--- config.mk ---
export PLATFORM = ihp-sg13g2
export DESIGN_NAME = pe_link_arbiter
export DESIGN_NICKNAME = d
export VERILOG_FILES = /design/src/rtl/pe_link_arbiter.sv
export SDC_FILE = /design/constraint.sdc
export NUM_CORES = 1
export LEC_CHECK = 0
export CAP_MARGIN = 25
export CORE_AREA = 20 20 138 141
export CTS_CLUSTER_DIAMETER = 150
export DETAILED_ROUTE_END_ITERATION = 8
export DIE_AREA = 0 0 158 161
export DONT_BUFFER_PORTS = 1
export PLACE_DENSITY_LB_ADDON = 0.08
export SETUP_SLACK_MARGIN = 0.5
export SKIP_LAST_GASP = 1
export SYNTH_ARGS = -nofsm -noshare
export SYNTH_HDL_FRONTEND = slang
export SYNTH_SLANG_ARGS = --single-unit
--- constraint.sdc ---
create_clock -name clk -period 1.2 [get_ports clk]
set_clock_uncertainty 0.05 [all_clocks]
set_input_delay 0.06 -clock clk [delete_from_list [all_inputs] [get_ports clk]]
set_output_delay 0.06 -clock clk [all_outputs]
set_load 0.03 [all_outputs]
--- src/rtl/pe_link_arbiter.sv ---
// pe_link_arbiter
// ---------------
// Credit-based round-robin arbiter that shares one 20-bit processing-element
// injection link between four local flit sources. One source is granted per
// cycle, and only while a downstream buffer credit is available. The winning
// flit is registered onto the link. Credits come back on 'ci', one per cycle
// that it is high.
//
// Compile-time option:
//   PE_ARB_PKT_LOCK_EN  When defined, the arbiter does wormhole locking. A
//                       granted head flit locks the link to its source until
//                       that source's tail (or a single) flit is granted.
//                       When undefined, the flit type bits are ignored and
//                       every grant advances the round-robin pointer.
//
// Ports:
//   clk         sole clock, rising edge
//   rst         synchronous active-high reset
//   req         per-source flit valid, held with its flit until granted
//   flit0..3    source flits; [19:18] = type (10 head, 00 body, 01 tail,
//               11 single)
//   ci          credit return, one credit per cycle high
//   gnt         one-hot combinational grant; the flit is consumed this cycle
//   dataout     registered link flit
//   out_valid   registered; high for the cycle dataout carries a new flit
//   credit_cnt  currently available downstream credits
//   err_ovf     sticky overflow flag (credit returned while already full)

module pe_link_arbiter #(
    parameter int N_REQ   = 4,
    parameter int CREDITS = 7
) (
    input  logic             clk,
    input  logic             rst,
    input  logic [N_REQ-1:0] req,
    input  logic [19:0]      flit0,
    input  logic [19:0]      flit1,
    input  logic [19:0]      flit2,
    input  logic [19:0]      flit3,
    input  logic             ci,
    output logic [N_REQ-1:0] gnt,
    output logic [19:0]      dataout,
    output logic             out_valid,
    output logic [2:0]       credit_cnt,
    output logic             err_ovf
);

    logic [1:0]       rr_ptr;
    logic [N_REQ-1:0] eligible;
    logic [1:0]       winner;
    logic [1:0]       search_idx;
    logic             any_grant;
    logic [19:0]      flit_sel;

`ifdef PE_ARB_PKT_LOCK_EN
    localparam logic [0:0] ST_IDLE   = 1'b0;
    localparam logic [0:0] ST_LOCKED = 1'b1;

    localparam logic [1:0] FT_HEAD   = 2'b10;
    localparam logic [1:0] FT_TAIL   = 2'b01;
    localparam logic [1:0] FT_SINGLE = 2'b11;

    logic [0:0]       state;
    logic [1:0]       own;
    logic [N_REQ-1:0] own_mask;
    logic [1:0]       flit_type;

    // While a packet owns the link only its source may compete, so a
    // packet's flits are never interleaved with another source's flits.
    always_comb begin
        own_mask      = '0;
        own_mask[own] = 1'b1;
        if (state == ST_LOCKED) begin
            eligible = req & own_mask;
        end else begin
            eligible = req;
        end
    end
`else
    // Per-flit arbitration: every request competes on every cycle.
    always_comb begin
        eligible = req;
    end
`endif

    // Round-robin search starting at rr_ptr and wrapping modulo 4. Nothing
    // is granted during reset or with no credit left; a credit arriving this
    // cycle only becomes usable next cycle, since the search looks at the
    // registered count.
    always_comb begin
        any_grant  = 1'b0;
        winner     = 2'd0;
        search_idx = 2'd0;
        gnt        = '0;
        if (!rst && credit_cnt != 3'd0) begin
            for (int k = 0; k < N_REQ; k++) begin
                search_idx = rr_ptr + 2'(k);
                if (!any_grant && eligible[search_idx]) begin
                    any_grant = 1'b1;
                    winner    = search_idx;
                end
            end
        end
        if (any_grant) begin
            gnt[winner] = 1'b1;
        end
    end

    // Selects the winning source's flit for the output register and for
    // the flit-type decode used by the packet lock.
    always_comb begin
        case (winner)
            2'd0:    flit_sel = flit0;
            2'd1:    flit_sel = flit1;
            2'd2:    flit_sel = flit2;
            default: flit_sel = flit3;
        endcase
    end

    // Credit counter: a send consumes one credit and a return restores one;
    // both together cancel out. A return while already full is an upstream
    // protocol error: the count holds and the sticky flag is raised. It
    // cannot underflow because nothing is granted at zero.
    always_ff @(posedge clk) begin
        if (rst) begin
            credit_cnt <= 3'(CREDITS);
            err_ovf    <= 1'b0;
        end else begin
            if (any_grant && !ci) begin
                credit_cnt <= credit_cnt - 3'd1;
            end else if (ci && !any_grant) begin
                if (credit_cnt == 3'(CREDITS)) begin
                    err_ovf <= 1'b1;
                end else begin
                    credit_cnt <= credit_cnt + 3'd1;
                end
            end
        end
    end

    // Link output register. dataout keeps its last flit when idle, so only
    // out_valid tells the router whether a new flit is present.
    always_ff @(posedge clk) begin
        if (rst) begin
            dataout   <= 20'd0;
            out_valid <= 1'b0;
        end else begin
            out_valid <= any_grant;
            if (any_grant) begin
                dataout <= flit_sel;
            end
        end
    end

`ifdef PE_ARB_PKT_LOCK_EN
    assign flit_type = flit_sel[19:18];

    // Wormhole FSM. A head flit locks the link to its source without moving
    // the pointer. The pointer moves only when a grant releases the link:
    // a single/body/tail grant in IDLE, or a tail/single grant in LOCKED.
    // Reset drops any lock in progress.
    always_ff @(posedge clk) begin
        if (rst) begin
            state  <= ST_IDLE;
            own    <= 2'd0;
            rr_ptr <= 2'd0;
        end else if (any_grant) begin
            case (state)
                ST_IDLE: begin
                    if (flit_type == FT_HEAD) begin
                        state <= ST_LOCKED;
                        own   <= winner;
                    end else begin
                        rr_ptr <= winner + 2'd1;
                    end
                end
                default: begin
                    if (flit_type == FT_TAIL || flit_type == FT_SINGLE) begin
                        state  <= ST_IDLE;
                        rr_ptr <= own + 2'd1;
                    end
                end
            endcase
        end
    end
`else
    // Without packet locking the pointer moves past the winner after every
    // grant.
    always_ff @(posedge clk) begin
        if (rst) begin
            rr_ptr <= 2'd0;
        end else if (any_grant) begin
            rr_ptr <= winner + 2'd1;
        end
    end
`endif

endmodule

* After elaboration in Yosys (flattened, before gate mapping)
Index checks and enable logic that the tools add are counted.
** Word-level totals
- Bits of input ports :: 87
- Word-level logic and storage cells :: 68
- Bits in registers :: 27
- Output and inout bits :: 29
** Cells by class
- Bitwise gates (word level) :: 1
- Order comparisons :: 6
- Mux-type cells :: 28
- $add $sub $neg :: 6
- Reduce and logical (&&, ||, !) cells :: 18
- Equality and inequality tests :: 4
** Operator list (count)
- $pmux W20 S3 :: 1
- $lt A2 B3 Y1 const B :: 5
- $mux W1 :: 13
- $mux W2 :: 5
- $mux W3 :: 3
- $bmux W1 S2 :: 4
- $logic_and A1 B1 Y1 :: 7
- $logic_not A1 Y1 :: 6
- $add A2 B1 Y2 const B :: 2
- $add A2 B2 Y2 const B :: 2
- $mux W4 :: 1
- $add A3 B1 Y3 const B :: 1
- $eq A3 B3 Y1 const B :: 1
- $reduce_and A3 Y1 :: 1
- $reduce_bool A3 Y1 :: 1
- $sub A3 B1 Y3 const B :: 1
- $demux W1 S2 :: 1
- $eq A2 B1 Y1 const B :: 1
- $eq A2 B2 Y1 const B :: 1
- $ge A2 B1 Y1 const B :: 1
- $logic_not A2 Y1 :: 1
- $ne A2 B2 Y1 const B :: 1
- $reduce_and A2 Y1 :: 1
- $reduce_bool A2 Y1 :: 1
- $not A1 Y1 :: 1

* Logic depth before layout (Yosys ltp)
Gate-level depths: netlist (run 1).
- Depth in word-level cells :: 21
- Depth in mapped cells :: 8
- Gate-level depth less buffers :: 6

* Worst setup path before layout (run 1)
OpenSTA, ideal clock, no wires.
- Path type :: reg-to-output
- Start point :: register credit_cnt[1]
- End point :: output port gnt[0]
- Stages on the path, launching flop included :: 6
- Path buffers :: 1
- Data arrival time :: 1.142 ns
- Data required time :: 1.090 ns
- Slack :: -0.052 ns
- Path through :: dfrbpq_1 -> nor3_1 -> nor3_2 -> nor2b_1 -> buf_8 -> nor2b_1
** On the way
- Word-level cells in the longest chain between the ends :: 8
- Elaborated cells on any way between the ends :: 10
- Classes of those cells :: order compare: 2; mux: 5; reduce/logical: 3
** Ends and longest elaborated chain
- start: declaration :: RTL line 44 : output logic [2:0] credit_cnt,
- start signal: assignment :: RTL line 126 : credit_cnt <= 3'(CREDITS);
- start signal: assignment :: RTL line 130 : credit_cnt <= credit_cnt - 3'd1;
- start signal: assignment :: RTL line 135 : credit_cnt <= credit_cnt + 3'd1;
- $reduce_bool A3 Y1 (*) :: RTL line 95 : if (!rst && credit_cnt != 3'd0) begin
- $logic_and A1 B1 Y1 (*) :: RTL line 95
- $mux W2 :: RTL line 95
- $lt A2 B3 Y1 (implied by the code) or $ge A2 B1 Y1 (tied branches) :: RTL line 105 : gnt[winner] = 1'b1;
- $logic_and A1 B1 Y1 (implied by the code) :: RTL line 105
- $mux W1 (implied by the code) :: RTL line 105
- $demux W1 S2 :: RTL line 105
- $mux W4 (*) :: RTL line 104 : if (any_grant) begin
- end: declaration :: RTL line 41 : output logic [N_REQ-1:0] gnt,
Every way passes the cells marked *; elsewhere a longest branch is shown, timed or not.

* Worst setup path after layout (run 1)
- Start point :: register rr_ptr[1]
- End point :: output port gnt[1]
** On the way
- Word-level cells in the longest chain between the ends :: 21
- Elaborated cells on any way between the ends :: 36
- Classes of those cells :: add/sub: 3; order compare: 2; mux: 24; reduce/logical: 7
** Ends and longest elaborated chain
- start: declaration :: RTL line 48 : logic [1:0] rr_ptr;
- start signal: assignment :: RTL line 193 : rr_ptr <= winner + 2'd1;
- $bmux W1 S2 :: RTL line 98 : if (!any_grant && eligible[search_idx]) begin
- $mux W1 (implied by the code) :: RTL line 98
- $mux W1 :: RTL line 98
- $mux W1 :: RTL line 95
- $logic_not A1 Y1 :: RTL line 98
- $logic_and A1 B1 Y1 :: RTL line 98
- $mux W1 :: RTL line 98
- $mux W1 :: RTL line 95
- [5 not listed]
- $logic_and A1 B1 Y1 :: RTL line 98
- $mux W2 :: RTL line 98
- $mux W2 :: RTL line 95
- $lt A2 B3 Y1 (implied by the code) or $ge A2 B1 Y1 (tied branches) :: RTL line 105
- $logic_and A1 B1 Y1 (implied by the code) :: RTL line 105
- $mux W1 (implied by the code) :: RTL line 105
- $demux W1 S2 :: RTL line 105
- $mux W4 (*) :: RTL line 104
Every way passes the cells marked *; elsewhere a longest branch is shown, timed or not. The select of a mux whose other input is x is not followed.

==> results of run 1 <==
[stage by stage]
stage / total power, W / worst slack, ps / instance area, sq um
finish: 0.00316 / -160 / 4550
CTS: 0.00308 / -171 / 4270
global route: 0.00334 / -264 / 4550
global placement: 0.00253 / -176 / 3790
floorplan: 0.00231 / 16.7 / 3590
detailed placement: 0.00252 / -184 / 3790
[worst min-delay path by stage]
| stage | endpoint | slack [ps] | depth (start not counted) |
|---|---|---|---|
| finish | dataout[7] | 20 | 3 |
| global route | dataout[6] | 1 | 3 |
| CTS | dataout[7] | 1 | 3 |
| detailed placement | err_ovf | 70 | 1 |
| global placement | err_ovf | 70 | 1 |
| floorplan | err_ovf | 60 | 1 |
[routing by layer]
| metal | vias up | GRT usage (%) | share of wire, % |
|---|---|---|---|
| Metal5 | - | 0 | 0 |
| Metal4 | 0 | 0 | 0.18 |
| Metal3 | 8 | 7.88 | 46 |
| Metal2 | 665 | 10.7 | 54 |
| Metal1 | 851 | - | - |
[critical path, stage by stage, from the launching register on]
cell	delay, ps
dfrbpq_2	210
mux2_1	160
a221oi_1	140
buf_2	120
buf_8	90
buf_16	80
buf_16	60
nand2_2	50
nor2_2	140
[sequential cells by signal, indices dropped and copies added (netlist names)]
signal      count
out_valid       1
rr_ptr          2
credit_cnt      3
dataout        20
err_ovf         1
[layout make-up]
class	count	area share, %
clock buffer	6	1.75
clock inverter	1	0.120
inverter	6	1.04
tie	27	4.31
multi-input combinational	145	39.2
timing repair buffer	67	24.4
sequential	27	29.2
[synth_stat cells, drive strengths merged]
library cell / count
buf: 12
a22oi: 22
nand2b: 2
a21oi: 3
nor3: 4
inv: 6
mux2: 41
or2: 1
o21ai: 7
dfrbpq: 27
and3: 2
nor2b: 5
and2: 2
xor2: 2
tiehi: 1
nor4: 1
a221oi: 3
nand2: 43
nor2: 5
a21o: 2
[kinds of logic after synthesis]
group,count (synthesis),synth area share [%]
other,1,0.215
flip-flops,27,39.2
AO/OA/AOI/OAI,37,11.8
XOR/XNOR,2,0.861
multiplexers,41,22.9
buffers and inverters,18,9.09
AND/OR/NAND/NOR,65,15.9
[where the power goes]
part	switching [W]	total [W]	internal, W
sequential	0.000239	0.00169	0.00145
clock	0.000204	0.000371	0.000166
combinational	0.000386	0.00110	0.000715
total	0.000830	0.00316	0.00233
[timing repair]
item	4_1_cts	5_1_grt
setup buffers	15	13
pin swaps	7	17
gates resized for setup	30	14
hold endpoints to repair	6	1
endpoints found under the setup margin	34	32
hold buffers	2	2
==> metrics.cfg, run 1 <==
[power]
irDropWorstVdd_mv=5.48
p_per_area_nw_per_um2=695
p_leak_nw=604

[floorplan]
initial_utilization_pct=24.5
num_rows=31
dieArea_sq_um=25400
core_area_sq_um=13800
tapcell.inserted=0
num_io_pins=116
die_x_microns=158
die_height_microns=161

[critical_path]
startpoint_type=flop
worstPathRequired_ps=1090
startpoint=rr_ptr[1]
r2r_end=dataout[12]
critPathArrivalTime_ps=1250
ff2ff_setup_slack_ps=-150
endpoint_kind=primary output
ff2ff_path_depth=9
crit_end=gnt[1]
path_class=flop to primary output
rr_startpoint=rr_ptr[1]
worstPathMaxFanout=5

[synth]
synth_top_area_cell=dfrbpq_1
netlist_top_cells_area=dfrbpq_1 (39%), mux2_1 (14%), nand2_1 (9.0%)
syn_area_per_cell_sq_um=17.7
ys_seq_elements=27
postSynthCellCount=191
ys_types=27
yosysSeqAreaShare_pct=39.2
yosys_warnings=1
yosys.area.top_type_share_pct=39.2
syn_area_sq_um=3370

[timing]
max-slew-margin-rel_pct=92.0
fmax_mhz=735
rsz0062_at_grt=yes
slew_violations=0
finalSetupViolCount=26
finalWorstSetupSlack_ps=-160
drv_fanout=0
tightest_slew_ps=200
hold_viol_final=0
fin_crit_sh_pct=113
holdWs_ps=20.8
fin_crit_ps=1360
finalSetupTns_ps=-2990

[min_path]
hold_class=input port to flop
min_from=flit1[7]

[detailed_routing]
wl_metal2_microns=4780
drcViolationCount=0
drt_iter0_drc=50
wl_per_cell_microns=31.8
via_count=1524
drt-total-wl_microns=8870
antenna_left=0
first_pass_iters=4
wl_metal3_microns=4070
vias_per_cell=5.46
routed-wl-metal4_microns=16

[clock_network]
cts_sinks=27
cts_root_buf=buf_4
cts_tree=built
clkSlewWorstSetupHoldPaths_ps=50
cts_buffer_depth=2
cts_buffers=5
htreeDepth=2
clk_latency_ps=200

[cells_and_area]
antenna_cells=0
final_util_pct=33.0
layout.nets=366
layout_common_cells=nand2_1 (40), buf_1 (28), tiehi (27), mux2_1 (26), dfrbpq_1 (23)
fin_cells=279
area_growth_pct=34.9
drive_gt1_share_pct=27.6
fillCellCount=939
multiInputGateArea_sq_um=1780
layout_commonest_cell=nand2_1
seqCellArea_sq_um=1330

[place]
dpl.hpwl_microns=7160
gp_congestion=0.555
io_buffers=0
numPlacedInstances=240

[grt]
grt_use_total_pct=4.59
grt_pass1_vias=1691
grt_max_degree=9
gr-total-overflow=0
grt_first_pass_wirelength_microns=12500
grt_antenna_before_repair=0

[run]
timing.max_cap.violations=0

[status]
violations=negative setup slack
status=complete, but fails checks

No activity file was read; power rests on OpenSTA's default activity.
==> inputs of run 2 (changes only) <==
ABC_AREA = 1   (was not set)
CORE_AREA = 20 20 147 150   (was 20 20 138 141)
DIE_AREA = 0 0 167 170   (was 0 0 158 161)
==> run 2 against run 1 <==
Effect of this change:
- the flow still finishes with violations (negative setup slack)
- wire length increased by 47%
- via count increased by 61%
- area after synthesis increased by 16%
- highest routed layer unchanged
- largest cell class unchanged
==> metrics.cfg, run 2 <==
[status]
status=complete, but fails checks
violations=negative setup slack

[timing]
rsz0062_at_grt=yes
finalSetupViolCount=31  ; +19%
finalSetupTns_ps=-8850  ; -5860 ps
max-slew-margin-rel_pct=91.9  ; -0.12 points
fin_crit_ps=1560  ; +198 ps
slew_violations=0  ; unchanged
finalWorstSetupSlack_ps=-358  ; -198 ps
hold_viol_final=0  ; unchanged
fmax_mhz=642  ; -13%
fin_crit_sh_pct=130  ; +16 points
tightest_slew_ps=203  ; +3.09 ps
drv_fanout=0  ; unchanged

[clock_network]
cts_buffer_depth=2  ; unchanged
cts_root_buf=buf_4
cts_tree=built
cts_sinks=27  ; unchanged
htreeDepth=2  ; unchanged
cts_buffers=5  ; unchanged
clk_latency_ps=210  ; about the same
clkSlewWorstSetupHoldPaths_ps=70  ; +20 ps

[floorplan]
num_io_pins=116  ; unchanged
num_rows=33  ; +6.5%
die_height_microns=170  ; +5.6%
tapcell.inserted=0  ; unchanged
die_x_microns=167  ; +5.7%
initial_utilization_pct=24.8  ; +0.35 points
dieArea_sq_um=28400  ; +12%
core_area_sq_um=15800  ; +15%

[synth]
ys_types=22  ; -19%
ys_seq_elements=27  ; unchanged
yosys.area.top_type_share_pct=33.7  ; -5.5 points
netlist_top_cells_area=dfrbpq_1 (34%), nand3_1 (19%), nand2_1 (13%)
yosysSeqAreaShare_pct=33.7  ; -5.5 points
yosysMostFrequentCell=nand3_1
syn_area_per_cell_sq_um=12.0  ; -32%
yosys-top-cells-count=nand3_1 (84), nand2_1 (73), nor2_1 (33)
syn_area_sq_um=3920  ; +16%
ys.flop_type=dfrbpq_1
yosys_warnings=1  ; unchanged
postSynthCellCount=328  ; +72%
synth_top_area_cell=dfrbpq_1

[detailed_routing]
via_count=2461  ; +61%
antenna_left=0  ; unchanged
wl_metal3_microns=6330  ; +56%
drt_iter0_drc=75  ; +50%
drcViolationCount=0  ; unchanged
first_pass_iters=4  ; unchanged
drt-total-wl_microns=13000  ; +47%
vias_per_cell=5.32  ; -2.7%
wl_metal2_microns=6630  ; +39%
wl_per_cell_microns=28.2  ; -11%
routed-wl-metal4_microns=89  ; +460%

[place]
gp_congestion=0.580  ; +4.4%
dp_slack_ps=-377  ; -194 ps
io_buffers=0  ; unchanged
place_area_sq_um=4820  ; +27%
dpl.hpwl_microns=10300  ; +43%

[power]
power_frac_comb_pct=55.3  ; +20 points
power.share.sequential_pct=36.4  ; -17 points
power.total_w=0.00496  ; +57%
clkPwrFrac_pct=8.3  ; -3.4 points
p_leak_nw=648  ; +7.4%
swShare_pct=35.7  ; +9.5 points
irDropWorstVdd_mv=38.4  ; +600%
p_switching_w=0.00177  ; +110%
p_per_area_nw_per_um2=809  ; +16%
p_int_w=0.00319  ; +37%

[grt]
grt_use_total_pct=6.15  ; +1.6 points
grt_antenna_before_repair=0  ; unchanged
grt_pass1_vias=2607  ; +54%
grt_max_degree=9  ; unchanged
grt_first_pass_wirelength_microns=19000  ; +52%
gr-total-overflow=0  ; unchanged

[critical_path]
startpoint_type=flop
endpoint_kind=flop
rr_startpoint=rr_ptr[0]
path_class=flop to flop
critPathArrivalTime_ps=1590  ; +340 ps
ff2ff_setup_slack_ps=-360  ; -210 ps
worstPathMaxFanout=8  ; +3
worstPathRequired_ps=1230  ; +140 ps
startpoint=rr_ptr[0]

[cells_and_area]
seqCellArea_sq_um=1330  ; unchanged
final_util_pct=38.8  ; +5.8 points
final_cell_area_sq_um=6140  ; +35%
antenna_cells=0  ; unchanged
drive_gt1_share_pct=30.5  ; +2.9 points
top_regs=dataout: 20 flops, credit_cnt: 3 flops, rr_ptr: 2 flops
largest_reg_flops=20  ; unchanged
regMostFlops=dataout
layout.nets=549  ; +50%
layout_common_cells=nand3_1 (84), nand2_2 (45), buf_1 (42), nand2_1 (34), dlygate4sd3_1 (30)
layout_commonest_cell=nand3_1
multiInputGateArea_sq_um=2510  ; +41%
area_growth_pct=56.4
fillCellCount=1041  ; +11%

[run]
timing.max_cap.violations=0  ; unchanged

[min_path]
hold_class=input port to flop
min_from=flit0[1]

-- run 2: cell count changes after synthesis, moves of 5 or more --
cell / delta
nand3_1: +84
nand2_1: +31
nor2_1: +29
a21o_1: +19
buf_1: +19
a22oi_1: -22
mux2_1: -26
mux2_2: -15
nand2_2: +5
inv_1: +9
nor2b_1: +18
-- run 2: cell type report --
type	instances	share of cell area (%)
clock buffer	7	1.42
clock inverter	1	0.0887
inverter	17	1.92
multi-input combinational	260	41.0
sequential	27	21.7
tie	27	3.19
timing repair buffer	124	30.8
-- run 2: final timing paths --
kind / to / depth (start not counted)
max: dataout[1] / 17
min: dataout[1] / 4
max reg2reg: dataout[1] / 17
min reg2reg: rr_ptr[1] / 2
-- run 2: cells by family (layout without fill, tap and decap cells) --
| family | Yosys count | in the layout | synth area share [%] |
|---|---|---|---|
| AOI/OAI and AO/OA | 31 | 31 | 9.11 |
| other | 1 | 27 | 0.185 |
| buffers and inverters | 40 | 149 | 8.09 |
| xor gates and xnor gates | 2 | 2 | 0.740 |
| and+or+nand+nor | 227 | 227 | 48.2 |
| DFF | 27 | 27 | 33.7 |
-- run 2: worst max-delay path, cell delays in order, from the launching register on --
cell      delay, ps
dfrbpq_2        220
buf_8            90
inv_8            30
nand2_2          30
nand2_2          60
nand2_2          60
nand2_2          70
inv_1            40
nand2_1          60
nor2b_2          90
nor2_2          120
buf_2           120
buf_8            90
buf_8            80
nand3_1          70
nand3_1          60
nor2_2           40
nor2b_1          50
-- run 2: routing by layer --
metal	up-vias	share of wire, %	global-route usage (%)
Metal5	-	0	0
Metal2	1089	51	14.3
Metal1	1337	-	-
Metal3	35	49	10.7
Metal4	0	0.68	0
-- run 2: power by group through the flow --
stage / Combinational (W) / Clock, W / Sequential, W
after CTS: 0.00262 / 0.000453 / 0.00182
final: 0.00275 / 0.000413 / 0.00180
after global placement: 0.00195 / 0 / 0.00184
after floorplan: 0.00116 / 0 / 0.00178
after global routing: 0.00297 / 0.000483 / 0.00184
after detailed placement: 0.00196 / 0 / 0.00184
-- run 2: what timing repair did --
item,4_1_cts,5_1_grt
hold endpoints to repair,21,2
gates resized for setup,54,32
setup buffers,24,3
pin swaps,26,20
hold buffers,28,2
setup endpoints to repair,34,31
-- run 2: per-stage QoR --
stage	hold WS (ps)	cells
after detailed placement	68.9	398
after global placement	68.5	398
after floorplan	62.7	354
final	11.5	463
after global routing	8.07	463
after CTS	0.106	458
==> inputs of run 3 (changes only) <==
CORE_AREA = 20 20 166 133   (was 20 20 147 150)
DIE_AREA = 0 0 186 153   (was 0 0 167 170)
==> run 3 against run 2 <==
Effect of this change:
- the flow still finishes with violations (negative setup slack)
- critical path type unchanged
- clock power increased by 42%
- largest cell class unchanged
- worst setup slack improved by 29 ps
- utilization fell by 1.4 points
- largest power group unchanged
- first-iteration DRC count shrank 35%
==> metrics.cfg, run 3 (synthesis results as in run 2) <==
[place]
gp_congestion=0.507  ; -13%
dpl.hpwl_microns=10100  ; -1.1%
numPlacedInstances=405  ; +1.8%
io_buffers=0  ; unchanged

[critical_path]
cpLargestDelayFamily=simple AND/OR/NAND/NOR gates
path_class=flop to flop
worstPathMaxFanout=8  ; unchanged
ff2ff_path_depth=17  ; unchanged
ff2ff_setup_slack_ps=-330  ; +30 ps
startpoint_type=flop
rr_startpoint=rr_ptr[0]
cp_slowest_cell=dfrbpq_2
r2r_end=dataout[11]
cp_common_cell=nand2_2
critPathArrivalTime_ps=1500  ; -90 ps
max_stage_delay_ps=190  ; -30 ps
critPathBufInv=6  ; unchanged
cp_cell_sequence=buf_8 -> inv_8 -> nand2_2 -> nand2_2 -> buf_2 -> nor2_2 -> nor2_2 -> nand2_2 -> nand3_1 -> nand2_2 -> buf_2 -> buf_8 -> buf_2 -> nand3_1 -> nand2_2 -> nor2_2 -> nor2b_1
endpoint_kind=flop
worstPathRequired_ps=1180  ; -50 ps

[min_path]
min_from=flit2[6]
holdPathEnd=dataout[6]
hold_depth=4  ; unchanged
hold_class=input port to flop

[detailed_routing]
drcViolationCount=0  ; unchanged
via_count=2331  ; -5.3%
drt_iter0_drc=49  ; -35%
antenna_left=0  ; unchanged
drt-total-wl_microns=12300  ; -6.1%
wl_per_cell_microns=27.7  ; -1.8%
first_pass_iters=4  ; unchanged
vias_per_cell=5.26  ; -1.0%

[grt]
grt_use_metal2_pct=13.2  ; -1.1 points
use_metal4_pct=0  ; unchanged
grt_pass1_vias=2494  ; -4.3%
grt_use_total_pct=5.65  ; -0.50 points
metal3_usage_pct=9.70  ; -1.0 points
grt_first_pass_wirelength_microns=17600  ; -7.3%
grt_antenna_before_repair=0  ; unchanged
grt_max_degree=9  ; unchanged
gr-total-overflow=0  ; unchanged
grt.busiest_layer=Metal2

[cells_and_area]
area_growth_pct=51.9
largest_reg_flops=20  ; unchanged
regMostFlops=dataout
drive_gt1_share_pct=34.3  ; +3.9 points
fillCellCount=1080  ; +3.7%
antenna_cells=0  ; unchanged
layout_commonest_cell=nand3_1
top_regs=dataout: 20 flops, credit_cnt: 3 flops, rr_ptr: 2 flops
fin_cells=443  ; -4.3%
layout.nets=529  ; -3.6%
layout_common_cells=nand3_1 (84), nand2_2 (55), buf_1 (52), buf_8 (39), tiehi (27)

[status]
status=complete, but fails checks
violations=negative setup slack

[clock_network]
cts_sinks=27  ; unchanged
htreeDepth=2  ; unchanged
cts_buffers=5  ; unchanged
cts_tree=built
cts_buffer_depth=2  ; unchanged
cts_root_buf=buf_8
clkSlewWorstSetupHoldPaths_ps=30  ; -40 ps
clk_latency_ps=150  ; -60 ps

[timing]
fmax_mhz=654  ; +1.9%
holdWs_ps=27.7  ; +16.2 ps
max-slew-margin-rel_pct=92.4  ; +0.54 points
finalWorstSetupSlack_ps=-329  ; +29.0 ps
tightest_slew_ps=190  ; -13.5 ps
fin_crit_ps=1530  ; -29.0 ps
fin_crit_sh_pct=127  ; -2.4 points
hold_viol_final=0  ; unchanged
drv_fanout=0  ; unchanged
slew_violations=0  ; unchanged
finalSetupViolCount=30  ; -3.2%
rsz0062_at_grt=yes

[power]
irDropWorstVdd_mv=6.49  ; -83%
p_per_area_nw_per_um2=886  ; +9.6%
p_leak_nw=661  ; +2.0%

[floorplan]
dieArea_sq_um=28500  ; +0.24%
num_rows=29  ; -12%
core_area_sq_um=15900  ; +0.86%
tapcell.inserted=0  ; unchanged
die_x_microns=186  ; +11%
die_height_microns=153  ; -10%
num_io_pins=116  ; unchanged
initial_utilization_pct=24.6  ; -0.21 points

[run]
timing.max_cap.violations=0  ; unchanged

==> run 3: changes by cell type in the layout (fill, tap and decap cells not counted), moves of 2 or more <==
| cell | delta |
|---|---|
| inv_1 | +2 |
| buf_1 | +10 |
| inv_2 | -2 |
| nand2_1 | -10 |
| dlygate4sd3_1 | -29 |
| buf_2 | -9 |
| nor2_1 | -5 |
| buf_8 | +15 |
| buf_4 | -7 |
| nor2_2 | +5 |
| nand2_2 | +10 |
==> run 3: worst max path at each step <==
| stage | from | cells past startpoint | end |
|---|---|---|---|
| 3_3_place_gp | rr_ptr[0] | 15 | dataout[9] |
| 6_report | rr_ptr[0] | 17 | dataout[11] |
| 4_1_cts | rr_ptr[0] | 16 | dataout[19] |
| 5_1_grt | rr_ptr[0] | 17 | dataout[7] |
| 3_5_place_dp | rr_ptr[0] | 15 | dataout[7] |
| 2_1_floorplan | rr_ptr[0] | 15 | dataout[3] |
==> run 3: repair_timing <==
| item | 4_1_cts | 5_1_grt |
|---|---|---|
| gates resized for setup | 32 | 76 |
| hold buffers | 1 | 0 |
| setup endpoints to repair | 31 | 31 |
| hold endpoints to repair | 3 | 0 |
| pin swaps | 17 | 37 |
| setup buffers | 18 | 11 |
==> run 3: worst register-to-register path, delay by kind of cell, from the launching register on <==
family,cells,stage delay (ps)
flops,1,190
simple gates,11,710
buf+inv,6,460
==> run 3: cell type report <==
class | instances | area (sq um) | share of cell area, %
clock buffers | 7 | 132 | 2.22
clock inverters | 1 | 5.44 | 0.0913
inverters | 17 | 122 | 2.04
multi-input cells | 260 | 2560 | 43.0
flip-flops and latches | 27 | 1330 | 22.3
tie cells | 27 | 196 | 3.29
repair buffers | 104 | 1610 | 27.1
==> run 3: report_power, final <==
group | internal [W] | switching [W]
sequential | 0.00151 | 0.000298
clock | 0.000330 | 0.000254
combinational | 0.00164 | 0.00125
==> run 3: layer usage <==
layer	vias up	routed length, microns	part of all wire [%]
Metal4	2	67	0.55
Metal1	1298	-	-
Metal2	1005	6700	55
Metal5	-	7	0.057
Metal3	26	5480	45
==> run 3: metrics by stage <==
stage	worst slack, ps	utilization (%)	power (W)	TNS (ps)	area (sq um)
6_report	-329	37.4	0.00528	-8720	5960
5_1_grt	-449	37.4	0.00562	-12160	5960
4_1_cts	-335	33.7	0.00476	-8560	5370
3_5_place_dp	-415	30.5	0.00382	-10150	4860
3_3_place_gp	-393	30.5	0.00382	-9570	4860
2_1_floorplan	-140	-	0.00294	-2670	4270
